**src/rtl/simple_uart_pkg.sv**
```systemverilog
// Shared UART definitions: parity modes, transmitter states and default timing.
package simple_uart_pkg;

    typedef enum logic [1:0] {
        PAR_NONE = 2'd0,
        PAR_EVEN = 2'd1,
        PAR_ODD  = 2'd2
    } parity_t;

    typedef enum logic [2:0] {
        TX_IDLE,
        TX_START,
        TX_DATA,
        TX_PARITY,
        TX_STOP
    } tx_state_t;

    localparam int DEF_CLKS_PER_BIT = 16;
    localparam int DEF_DATA_BITS    = 8;

    // Parity bit for up to 8 payload bits; narrower payloads are zero-extended.
    function automatic logic frame_parity(input logic [7:0] d, input parity_t mode);
        return (^d) ^ (mode == PAR_ODD);
    endfunction

endpackage

```
**src/rtl/simple_uart_bitclk.sv**
```systemverilog
// Bit-period timer: counts 0..CLKS_PER_BIT-1 while enabled, pulses bit_done on the last cycle.
module simple_uart_bitclk #(
    parameter int CLKS_PER_BIT = 16
) (
    input  logic clk,
    input  logic reset,
    input  logic clear,
    input  logic en,
    output logic bit_done
);

    localparam int CW = (CLKS_PER_BIT > 1) ? $clog2(CLKS_PER_BIT) : 1;
    localparam logic [CW-1:0] LAST = CW'(CLKS_PER_BIT - 1);

    logic [CW-1:0] cnt;

    always_comb bit_done = en && (cnt == LAST);

    always_ff @(posedge clk) begin
        if (!reset || clear) begin
            cnt <= '0;
        end else if (en) begin
            cnt <= bit_done ? '0 : cnt + CW'(1);
        end
    end

endmodule

```
**src/rtl/simple_uart_tx.sv**
```systemverilog
// UART transmitter: valid/ready byte in, start + LSB-first data + optional parity + stop bits out.
module simple_uart_tx
    import simple_uart_pkg::*;
#(
    parameter int CLKS_PER_BIT = DEF_CLKS_PER_BIT,
    parameter int DATA_BITS    = DEF_DATA_BITS,
    parameter int PARITY       = 0,
    parameter int STOP_BITS    = 1
) (
    input  logic                 clk,
    input  logic                 reset,
    input  logic [DATA_BITS-1:0] data,
    input  logic                 data_valid,
    output logic                 ready,
    output logic                 tx,
    output logic                 busy
);

    localparam int BW = $clog2(DATA_BITS + 1);
    localparam logic [BW-1:0] LAST_BIT = BW'(DATA_BITS - 1);
    localparam parity_t PAR_MODE = parity_t'(PARITY);
    localparam logic LAST_STOP = (STOP_BITS == 2);

    tx_state_t            state, state_n;
    logic [DATA_BITS-1:0] shift, shift_n;
    logic [BW-1:0]        bit_cnt, bit_cnt_n;
    logic                 stop_cnt, stop_cnt_n;
    logic                 par_bit, par_n;
    logic                 tx_n;
    logic                 bit_done;
    logic                 handshake;

    simple_uart_bitclk #(.CLKS_PER_BIT(CLKS_PER_BIT)) u_bitclk (
        .clk      (clk),
        .reset    (reset),
        .clear    (handshake),
        .en       (state != TX_IDLE),
        .bit_done (bit_done)
    );

    // Ready in the last stop cycle lets a new frame start with no idle gap.
    always_comb begin
        ready = reset && ((state == TX_IDLE) ||
                          (state == TX_STOP && bit_done && stop_cnt == LAST_STOP));
        handshake = data_valid && ready;
    end

    always_comb begin
        state_n    = state;
        shift_n    = shift;
        bit_cnt_n  = bit_cnt;
        stop_cnt_n = stop_cnt;
        par_n      = par_bit;
        tx_n       = tx;
        case (state)
            TX_IDLE: begin
                tx_n = 1'b1;
            end
            TX_START: begin
                if (bit_done) begin
                    state_n   = TX_DATA;
                    tx_n      = shift[0];
                    bit_cnt_n = '0;
                end
            end
            TX_DATA: begin
                if (bit_done) begin
                    if (bit_cnt == LAST_BIT) begin
                        if (PAR_MODE != PAR_NONE) begin
                            state_n = TX_PARITY;
                            tx_n    = par_bit;
                        end else begin
                            state_n    = TX_STOP;
                            tx_n       = 1'b1;
                            stop_cnt_n = 1'b0;
                        end
                    end else begin
                        shift_n   = shift >> 1;
                        tx_n      = shift[1];
                        bit_cnt_n = bit_cnt + BW'(1);
                    end
                end
            end
            TX_PARITY: begin
                if (bit_done) begin
                    state_n    = TX_STOP;
                    tx_n       = 1'b1;
                    stop_cnt_n = 1'b0;
                end
            end
            TX_STOP: begin
                if (bit_done) begin
                    if (stop_cnt == LAST_STOP) begin
                        state_n = TX_IDLE;
                        tx_n    = 1'b1;
                    end else begin
                        stop_cnt_n = stop_cnt + 1'b1;
                    end
                end
            end
            default: begin
                state_n = TX_IDLE;
                tx_n    = 1'b1;
            end
        endcase
        // Handshake overrides the idle/stop transitions above; start bit goes out next cycle.
        if (handshake) begin
            state_n   = TX_START;
            tx_n      = 1'b0;
            shift_n   = data;
            par_n     = frame_parity(8'(data), PAR_MODE);
            bit_cnt_n = '0;
        end
    end

    always_ff @(posedge clk) begin
        if (!reset) begin
            state    <= TX_IDLE;
            shift    <= '0;
            bit_cnt  <= '0;
            stop_cnt <= 1'b0;
            par_bit  <= 1'b0;
            tx       <= 1'b1;
            busy     <= 1'b0;
        end else begin
            state    <= state_n;
            shift    <= shift_n;
            bit_cnt  <= bit_cnt_n;
            stop_cnt <= stop_cnt_n;
            par_bit  <= par_n;
            tx       <= tx_n;
            busy     <= (state_n != TX_IDLE);
        end
    end

endmodule

```
**config.mk**
```make
export PLATFORM = ihp-sg13g2
export DESIGN_NAME = simple_uart_tx
export DESIGN_NICKNAME = d
export VERILOG_FILES = /design/src/rtl/simple_uart_pkg.sv /design/src/rtl/simple_uart_bitclk.sv /design/src/rtl/simple_uart_tx.sv
export SDC_FILE = /design/constraint.sdc
export NUM_CORES = 1
export LEC_CHECK = 0
export BUFFER_PORTS_ARGS = -buffer_cell sg13g2_buf_2
export CORE_MARGIN = 18
export CORE_UTILIZATION = 50
export DETAILED_ROUTE_END_ITERATION = 7
export PLACE_DENSITY = 0.74
export SKIP_CTS_REPAIR_TIMING = 1
export SYNTH_ARGS = -nofsm -noshare
export SYNTH_HDL_FRONTEND = slang
export SYNTH_SLANG_ARGS = --single-unit
```
**constraint.sdc**
```tcl
create_clock -name clk -period 1.22 [get_ports clk]
set_input_delay 0.061 -clock clk [delete_from_list [all_inputs] [get_ports clk]]
set_output_delay 0.061 -clock clk [all_outputs]
set_load 0.05 [all_outputs]
```
# After elaboration in Yosys (flattened, before gate mapping)
# Cells that the tools add are included.
# word_totals
reg_bits	22
latch_bits	0
ram_bits	0
rom_bits	0
input_bits	11
out_inout_bits	3
word_cells	81
memories	0
# op_classes
addsub	3
multipliers	0
n_div	0
n_lt_le_gt_ge	0
n_eq_ne	18
n_shift	0
muxes	31
bitwise_logic	2
reduce_logical	20
# op_table
cell	count
$mux 8	4
$mux 3	7
$mux 4	4
$ne 3x2->1 const B	5
$pmux 3 s5	1
$mux 1	12
$ne 2x2->1 const B	6
$reduce_and 5->1	2
$reduce_bool 3->1	3
$add 4x1->4 const B	2
$pmux 4 s2	1
$eq 3x2->1 const B	2
$reduce_bool 2->1	3
$logic_and 1x1->1	5
$eq 4x3->1 const B	1
$eq 4x4->1 const B	1
$pmux 1 s4	1
$reduce_and 4->1	1
$eq 3x1->1 const B	1
$eq 3x3->1 const B	1
$logic_not 3->1	1
$pmux 1 s3	1
$reduce_and 3->1	1
$logic_or 1x1->1	2
5 further kinds	6

# Logic depth before layout (Yosys ltp)
# Gate-level depths: netlist of run 1.
# logic_depth
depth_word	9
depth_mapped	6
mapped_depth_nobuf	4

# Hierarchy
# A second synthesis of run 1 with hierarchy kept.
# hier_totals
cells_unflattened	137
area_unflattened_um2	2059.3
# modules_own_cells
mod	instances	cells_each	area_per_inst_um2	seq_area_each_um2
simple_uart_tx	1	119	1720.1	832.8
simple_uart_bitclk	1	18	339.3	196.0

# Worst setup path before layout of run 1
# OpenSTA, ideal clock, no wires.
# synth_timing
path_type	register to register
start	register u_bitclk.cnt[0]
end	register shift[0]
setup_time_ns	0.139
arrival_time_ns	0.856
required_time_ns	1.081
path_slack_ns	0.226
path_stages_with_launch	6
path_buffers	1
synth_period_minus_slack_ns	0.994
path_cell_list	dfrbpq_1 -> nand4_1 -> buf_4 -> nor3_2 -> a22oi_1 -> a221oi_1
# synth_between
elab_chain_len	9
elab_cells_between_ends	12
classes_between	eq/ne: 2; mux: 1; reduce/logical: 9
# synth_lines
element	line_no	source
from (decl)	simple_uart_bitclk.sv:15	logic [CW-1:0] cnt;
from (signal assigned)	simple_uart_bitclk.sv:23	cnt <= bit_done ? '0 : cnt + CW'(1);
$eq 4x4->1 *	simple_uart_bitclk.sv:17	always_comb bit_done = en && (cnt == LAST);
$logic_and 1x1->1 *	simple_uart_bitclk.sv:17	
$logic_and 1x1->1 (2 in series)	simple_uart_tx.sv:44	(state == TX_STOP && bit_done && stop_cnt == LAST_STOP));
$logic_or 1x1->1	simple_uart_tx.sv:43	ready = reset && ((state == TX_IDLE) ||
$logic_and 1x1->1	simple_uart_tx.sv:43	
$logic_and 1x1->1	simple_uart_tx.sv:45	handshake = data_valid && ready;
$ne 2x1->1 (no line) / $reduce_bool 2->1 (equally long branches)	n/a	
$reduce_and 3->1 (no line)	n/a	
to (signal assigned)	simple_uart_tx.sv:127	shift <= shift_n;
to (decl)	simple_uart_tx.sv:25	logic [DATA_BITS-1:0] shift, shift_n;
# Every way passes the cells marked *; elsewhere a longest branch is shown, timed or not.
# A chain may end at the register's enable or synchronous reset.

# Worst setup path after layout of run 1
# layout_timing
start	register u_bitclk.cnt[1]
end	register shift[6]
# Same word-level chain as after synthesis.

==> results of run 1 <==
==> worst paths after layout <==
kind                                startpoint               endpoint  slack [ps]  cells past startpoint
setup / recovery  u_bitclk.cnt[1]$_SDFFE_PP0P_  shift[6]$_SDFFE_PN0P_          50                      7
setup reg to reg  u_bitclk.cnt[1]$_SDFFE_PP0P_  shift[6]$_SDFFE_PN0P_          50                      7
hold / removal                         data[5]  shift[5]$_SDFFE_PN0P_          30                      3
hold reg to reg          shift[6]$_SDFFE_PN0P_  shift[6]$_SDFFE_PN0P_         330                      2
==> layout by cell type (no fill, tap or decap), types with 4 or more instances in the layout <==
| master | n |
|---|---|
| nand2_1 | 7 |
| dfrbpq_2 | 4 |
| a21oi_1 | 14 |
| a22oi_1 | 8 |
| buf_2 | 23 |
| a221oi_1 | 12 |
| nand3_1 | 5 |
| and2_1 | 4 |
| buf_1 | 22 |
| inv_1 | 24 |
| tiehi | 21 |
| dfrbpq_1 | 17 |
| o21ai_1 | 13 |
| nor2_1 | 11 |
==> worst register-to-register path, stage by stage, from the launching register on <==
cell and delay, ps:
dfrbpq_2 220, nand4_1 120, buf_2 120, buf_1 110, nor3_2 140, buf_8 130, a22oi_1 70, a221oi_1 140
==> power by group through the flow <==
stage / Combinational [uW] / Sequential [uW] / Clock [uW]
6_report: 132 / 966 / 252
4_1_cts: 122 / 965 / 256
3_5_place_dp: 121 / 984 / 0
5_1_grt: 146 / 965 / 292
2_1_floorplan: 79.8 / 988 / 0
3_3_place_gp: 117 / 983 / 0
==> through the flow <==
stage | cells | hold WS, ps | utilization
global placement | 199 | 245 | 0.609
global route | 218 | 5.25 | 0.648
CTS | 207 | 20.8 | 0.623
finish | 218 | 25.1 | 0.648
detailed placement | 199 | 245 | 0.609
floorplan | 177 | 176 | -
==> layout make-up <==
class                           count  area, um2
Multi-Input combinational cell    104       1080
Clock inverter                      3       16.3
Timing Repair Buffer               43        377
Sequential cell                    21       1040
Inverter                           21        114
Clock buffer                        5       45.4
Fill cell                         227       1530
Tie cell                           21        152
==> state kept, by name, summed over array words and instances, names as in the netlist <==
name,count
tx,1
shift,8
busy,1
u_bitclk.cnt,4
state,3
bit_cnt,4
==> cells by family after synthesis <==
kind of cell	count (synthesis)
buffers and inverters	31
and+or+nand+nor	49
DFF	21
xor gates and xnor gates	4
AOI/OAI and AO/OA	51
other	1
==> layer usage <==
| metal | vias up | part of all wire | track usage |
|---|---|---|---|
| Metal1 | 668 | - | - |
| Metal2 | 564 | 0.53 | 0.161 |
| Metal3 | 59 | 0.39 | 0.0872 |
| Metal4 | 0 | 0.074 | 0.000905 |
| Metal5 | - | 0 | 0 |
==> impl_metrics.toml, run 1 <==
[routing]
drt-metal2-wl_um = 2430
final_antenna_net_count = 0
first_iter_violations = 122
dr_total_vias = 1291
wl_per_cell_um = 20.9
drc_errors = 0
wl_metal3_um = 1800
wirelength_um = 4560
drtPass1Iterations = 4
dr_wl_metal4_um = 338
drt-vias-per-instance = 5.92

[place]
dpl_cell_area_um2 = 2650
dp.final_hpwl_um = 3330
io_buffers = 13
place_congestion = 0.471
post-place-ws_ps = 32.5

[logic_synthesis]
yosys.area.top_type_share = 0.444
synth-seq-cells = 21
yosysSeqAreaShare = 0.444
yosys.cell_types.count = 31
synth.top_cells.by_area = "dfrbpq_1 44%, a221oi_1 7.5%, a21oi_1 5.5%, o21ai_1 5.1%, inv_1 4.9%"
synth_xor_area_frac = 0.0250
synth-simple-area-share = 0.199
synthMuxAreaShare = 0
synth_cells = 157
synth.cell_area_um2 = 2320
syn_area_per_cell_um2 = 14.8
synth_area_leader_cell = "dfrbpq_1"
ys.flop_type = "dfrbpq_1"
ys_top_cells_by_count = "21 x dfrbpq_1, 21 x inv_1, 14 x a21oi_1"
synth_comb_area_leader = "compound AO/OA/AOI/OAI gates"
ys_warn_count = 1
synth_compound_area_frac = 0.241

[finish]
drive_gt1_frac = 0.151
finish.instance_area_um2 = 2820
diodes = 0
final_nets = 228
area_growth_syn_to_layout_pct = 21.6

[sta]
clock_skew_ps = 13.6
worstMarginPinSlew_ps = 198
timing.fmax_mhz = 856
finalHoldViolCount = 0
finalSetupViolCount = 0
drv_slew = 0
fin_ws_ps = 51.4
drv_fanout = 0
final.setup.tns_ps = 0
finalCritPeriodShare = 0.958
post-route-min-period_ps = 1170
slew_headroom = 0.921

[power_and_ir_drop]
seq_power_share = 0.716
irDropWorstVdd_uv = 3500
combPwrFrac = 0.098
finalPower_uw = 1350
power.internal_uw = 1100
swShare = 0.187
clockPowerShare = 0.186
power.switching_uw = 253
leakagePower_uw = 0.107
p_per_area_nw_per_um2 = 479

[clock_network]
root_buffer = "buf_2"
numCtsBuffers = 5
cts_tree = "done"
insertion_delay_ps = 210
cts_sinks = 21
htreeDepth = 2
clockBufferDepth = 2
clkSlewWorstSetupHoldPaths_ps = 80

[floorplanning]
initial_core_util = 0.533
die-area_um2 = 10800
fp-row-count = 17
coreArea_um2 = 4350
die_x_um = 104
die_h_um = 104
ioPinCount = 14
n_tap_cell = 0

[critical_path]
path_delay_family = "buffers and inverters"
worst_setup_path_end_kind = "register"
cp-start-kind = "register"
cp_max_fo = 8
path_buf_inv = 3
cp_cell_sequence = "nand4_1, buf_2, buf_1, nor3_2, buf_8, a22oi_1, a221oi_1"
crit_required_ps = 1300
path_class = "reg -> reg"
slowest_stage = "dfrbpq_2"
crit_path_max_incr_delay_ps = 220
worstPathArrival_ps = 1240

[global_routing]
grt_overflow = 0
grt_use_total = 0.0597
antenna_found_initial = 0
grt_pass1_vias = 1219
grt_max_degree = 9
grt_pass1_wl_um = 7170

[flow_run]
cap_violations = 0

[run_status]
status = "finished clean"

[min_path]
hp-class = "in -> reg"
(Power assumes the default switching activity.)
==> run 2, diff against run 1 <==
--- a/config.mk
+++ b/config.mk
@@ -7,9 +7,9 @@
 export LEC_CHECK = 0
 export BUFFER_PORTS_ARGS = -buffer_cell sg13g2_buf_2
 export CORE_MARGIN = 18
-export CORE_UTILIZATION = 50
+export CORE_UTILIZATION = 52
 export DETAILED_ROUTE_END_ITERATION = 7
-export PLACE_DENSITY = 0.74
+export PLACE_DENSITY = 0.76
 export SKIP_CTS_REPAIR_TIMING = 1
 export SYNTH_ARGS = -nofsm -noshare
 export SYNTH_HDL_FRONTEND = slang
==> impl_metrics.toml, run 2 (synthesis gave the netlist of run 1 again) <==
[finish]
top_regs = "shift x8, bit_cnt x4, u_bitclk.cnt x4"
largest_register = "shift"
largest_register_ffs = 8
drive_gt1_frac = 0.136
final_nets = 223
diodes = 0
area_growth_syn_to_layout_pct = 20.0
final_cell_mix = "24 x inv_1, 21 x tiehi, 21 x buf_1, 19 x buf_2, 18 x dfrbpq_1"
finish.instance_area_um2 = 2780
mostFrequentLayoutCell = "inv_1"

[clock_network]
htreeDepth = 2
numCtsBuffers = 5
cts_sinks = 21
clkSlewWorstSetupHoldPaths_ps = 70
root_buffer = "buf_2"
insertion_delay_ps = 200
cts_tree = "done"
clockBufferDepth = 2

[floorplanning]
die_h_um = 103
n_tap_cell = 0
die-area_um2 = 10600
fp-row-count = 17
die_x_um = 103
initial_core_util = 0.545
ioPinCount = 14
coreArea_um2 = 4260

[global_routing]
grt_pass1_wl_um = 6890
grt_use_total = 0.0578
grt_overflow = 0
antenna_found_initial = 0
grt_max_degree = 9
grt_pass1_vias = 1254

[power_and_ir_drop]
power.switching_uw = 238
irDropWorstVdd_uv = 4480
seq_power_share = 0.724
clockPowerShare = 0.179
p_per_area_nw_per_um2 = 480
swShare = 0.178
power.internal_uw = 1100
leakagePower_uw = 0.101
combPwrFrac = 0.097

[sta]
drv_slew = 0
clock_skew_ps = 12.2
worstMarginPinSlew_ps = 203
finalCritPeriodShare = 0.941
post-route-min-period_ps = 1150
finalSetupViolCount = 0
hold_ws_ps = 31.2
drv_fanout = 0
timing.fmax_mhz = 871
slew_headroom = 0.919
finalHoldViolCount = 0
fin_ws_ps = 71.5

[critical_path]
worstPathArrival_ps = 1210
worst_setup_path_end_kind = "register"
cp_max_fo = 5
crit_required_ps = 1290
cp-start-kind = "register"
path_class = "reg -> reg"

[place]
dpl_cell_area_um2 = 2650
place_congestion = 0.473
io_buffers = 13
post-place-ws_ps = 31.3
dp.final_hpwl_um = 3040

[routing]
wirelength_um = 4060
drc_errors = 0
drtPass1Iterations = 4
first_iter_violations = 162
wl_per_cell_um = 19.1
final_antenna_net_count = 0
drt-vias-per-instance = 5.92
dr_total_vias = 1262

[min_path]
hp-class = "in -> reg"

[flow_run]
cap_violations = 0

[run_status]
status = "finished clean"
-- run 2: cell count changes in the layout (fill, tap and decap cells not counted), sizes merged --
cell	delta
dlygate4sd3	-1
buf	-4
-- run 2: power by group through the flow --
stage | combinational (uW) | sequential, uW | clock (uW)
finish | 129 | 967 | 239
global route | 145 | 966 | 277
CTS | 123 | 966 | 250
detailed placement | 122 | 984 | 0
global placement | 120 | 983 | 0
floorplan | 79.8 | 988 | 0
-- run 2: worst max-delay path, cell delays in order (launching register included) --
cell	delay [ps]
dfrbpq_1	230
nand4_1	130
buf_2	140
buf_1	80
buf_1	60
buf_1	90
and3_1	100
a21o_1	110
o21ai_1	80
-- run 2: layout make-up --
class	instances	area (um2)
clock buffer	5	45.4
clock inverter	3	16.3
fill	234	1480
inverter	21	114
multi-input combinational	104	1080
sequential	21	1030
tie	21	152
timing repair buffer	38	341
-- run 2: final timing paths --
check	slack, ps	end	cells after the start	from
worst max register to register	70	tx$_SDFFE_PN1P_	8	u_bitclk.cnt[2]$_SDFFE_PP0P_
worst max-delay path	70	tx$_SDFFE_PN1P_	8	u_bitclk.cnt[2]$_SDFFE_PP0P_
worst min register to register	320	shift[2]$_SDFFE_PN0P_	2	shift[2]$_SDFFE_PN0P_
worst min-delay path	30	shift[2]$_SDFFE_PN0P_	3	data[2]
-- run 2: metal layers --
metal	vias to the layer above	global-route usage	wire length (um)
Metal2	548	0.153	2130
Metal3	53	0.0832	1620
Metal1	658	-	-
Metal4	3	0.00559	281
Metal5	-	0	24
-- run 2: per-stage QoR --
| step | std cells | TNS (ps) | total power [uW] | util |
|---|---|---|---|---|
| after floorplan | 177 | 0 | 1070 | - |
| after global placement | 197 | 0 | 1100 | 0.622 |
| after detailed placement | 197 | 0 | 1110 | 0.622 |
| after CTS | 205 | -28.6 | 1340 | 0.637 |
| after global routing | 213 | -5.87 | 1390 | 0.653 |
| final | 213 | 0 | 1340 | 0.653 |
==> run 3, diff against run 2 <==
==> constraint.sdc (replaced) <==
create_clock -name clk -period 1.1 [get_ports clk]
set_input_delay 0.055 -clock clk [delete_from_list [all_inputs] [get_ports clk]]
set_output_delay 0.055 -clock clk [all_outputs]
set_load 0.05 [all_outputs]
==> impl_metrics.toml, run 3 (synthesis gave the netlist of run 1 again) <==
[critical_path]
ff2ff_path_depth = 8
worstPathArrival_ps = 1150
cp_max_fo = 6
r2r-start = "u_bitclk.cnt[1]$_SDFFE_PP0P_"
r2r_slack_ps = 20
crit_required_ps = 1170
cp-start-kind = "register"
path_class = "reg -> reg"
worst_setup_path_end_kind = "register"
r2r_end = "tx$_SDFFE_PN1P_"

[routing]
final_antenna_net_count = 0
wl_per_cell_um = 19.6
drt-vias-per-instance = 5.90
drc_errors = 0
wirelength_um = 4260
drtPass1Iterations = 4
dr_wl_metal4_um = 207
drt-metal2-wl_um = 2410
dr_total_vias = 1281
wl_metal3_um = 1640
first_iter_violations = 89

[run_status]
status = "finished clean"

[floorplanning]
fp-row-count = 17
die_h_um = 103
coreArea_um2 = 4260
n_tap_cell = 0
initial_core_util = 0.545
die-area_um2 = 10600
ioPinCount = 14
die_x_um = 103

[sta]
slew_headroom = 0.922
post-route-min-period_ps = 1080
timing.fmax_mhz = 925
final.setup.tns_ps = 0
rsz0062_at_grt = "true"
worstMarginPinSlew_ps = 196
finalCritPeriodShare = 0.983
finalSetupViolCount = 0
clock_skew_ps = 9.17
drv_fanout = 0
finalHoldViolCount = 0
drv_slew = 0

[global_routing]
grt_pass1_wl_um = 7070
grt_max_degree = 9
grt_pass1_vias = 1253
grt_overflow = 0
grt_use_total = 0.0598
antenna_found_initial = 0

[finish]
instances_no_fill = 217
final_nets = 227
finish.instance_area_um2 = 2840
largest_register_ffs = 8
top_regs = "shift x8, bit_cnt x4, u_bitclk.cnt x4"
drive_gt1_frac = 0.161
final_cell_mix = "24 x inv_1, 22 x buf_2, 21 x tiehi, 21 x buf_1, 16 x dfrbpq_1"
diodes = 0
largest_register = "shift"
mostFrequentLayoutCell = "inv_1"
area_growth_syn_to_layout_pct = 22.3

[power_and_ir_drop]
p_per_area_nw_per_um2 = 528
irDropWorstVdd_uv = 4990
leakagePower_uw = 0.102
finalPower_uw = 1500

[clock_network]
htreeDepth = 2
cts_sinks = 21
insertion_delay_ps = 200
clockBufferDepth = 2
cts_tree = "done"
root_buffer = "buf_2"
clkSlewWorstSetupHoldPaths_ps = 70
numCtsBuffers = 5

[min_path]
whs_path_depth = 3
worstHoldEndpoint = "shift[3]$_SDFFE_PN0P_"
hp-class = "in -> reg"
hp-start = "data[3]"

[place]
dp_cells = 201
place_congestion = 0.472
io_buffers = 13
dp.final_hpwl_um = 3240
dpl_cell_area_um2 = 2690

[flow_run]
cap_violations = 0
## run 3: metal layers
| layer | vias to the layer above | part of all wire | global-route usage |
|---|---|---|---|
| Metal1 | 667 | - | - |
| Metal2 | 564 | 0.57 | 0.162 |
| Metal3 | 50 | 0.39 | 0.0853 |
| Metal4 | 0 | 0.049 | 0.00280 |
| Metal5 | - | 0 | 0 |
## run 3: worst max-delay path, cell delays in order, from the launching register on
cell      delay (ps)
dfrbpq_2         210
nand4_1          120
buf_4            120
buf_1             80
buf_1             70
buf_1             80
and3_1           100
a21o_1           110
o21ai_1           80
## run 3: metrics by stage
step / hold slack (ps) / util / setup slack (ps)
floorplan: 170 / - / 106
global placement: 237 / 0.631 / 60.6
detailed placement: 243 / 0.631 / 9.16
CTS: 15.2 / 0.646 / -125
global route: 4.38 / 0.666 / -76.2
finish: 23.6 / 0.666 / 19.1
## run 3: report_power, final
part / internal [uW] / switching (uW)
Clock: 99.1 / 172
Sequential: 1060 / 12.1
Combinational: 63.5 / 89.5
## run 3: worst max path at each step
| stage | startpoint | to | slack [ps] | depth (start not counted) |
|---|---|---|---|---|
| 2_1_floorplan | u_bitclk.cnt[0]$_SDFFE_PP0P_ | shift[0]$_SDFFE_PN0P_ | 110 | 5 |
| 3_3_place_gp | u_bitclk.cnt[2]$_SDFFE_PP0P_ | bit_cnt[2]$_SDFFE_PP0P_ | 60 | 6 |
| 3_5_place_dp | u_bitclk.cnt[2]$_SDFFE_PP0P_ | shift[2]$_SDFFE_PN0P_ | 9 | 6 |
| 4_1_cts | u_bitclk.cnt[2]$_SDFFE_PP0P_ | ready | -130 | 6 |
| 5_1_grt | u_bitclk.cnt[1]$_SDFFE_PP0P_ | tx$_SDFFE_PN1P_ | -80 | 8 |
| 6_report | u_bitclk.cnt[1]$_SDFFE_PP0P_ | tx$_SDFFE_PN1P_ | 20 | 8 |
## run 3: layout make-up
cell class	instances	area (um2)
clock buffer	5	45.4
fill	217	1420
multi-input combinational	104	1080
tie	21	152
sequential	21	1040
clock inverter	3	16.3
inverter	21	114
timing repair buffer	42	392
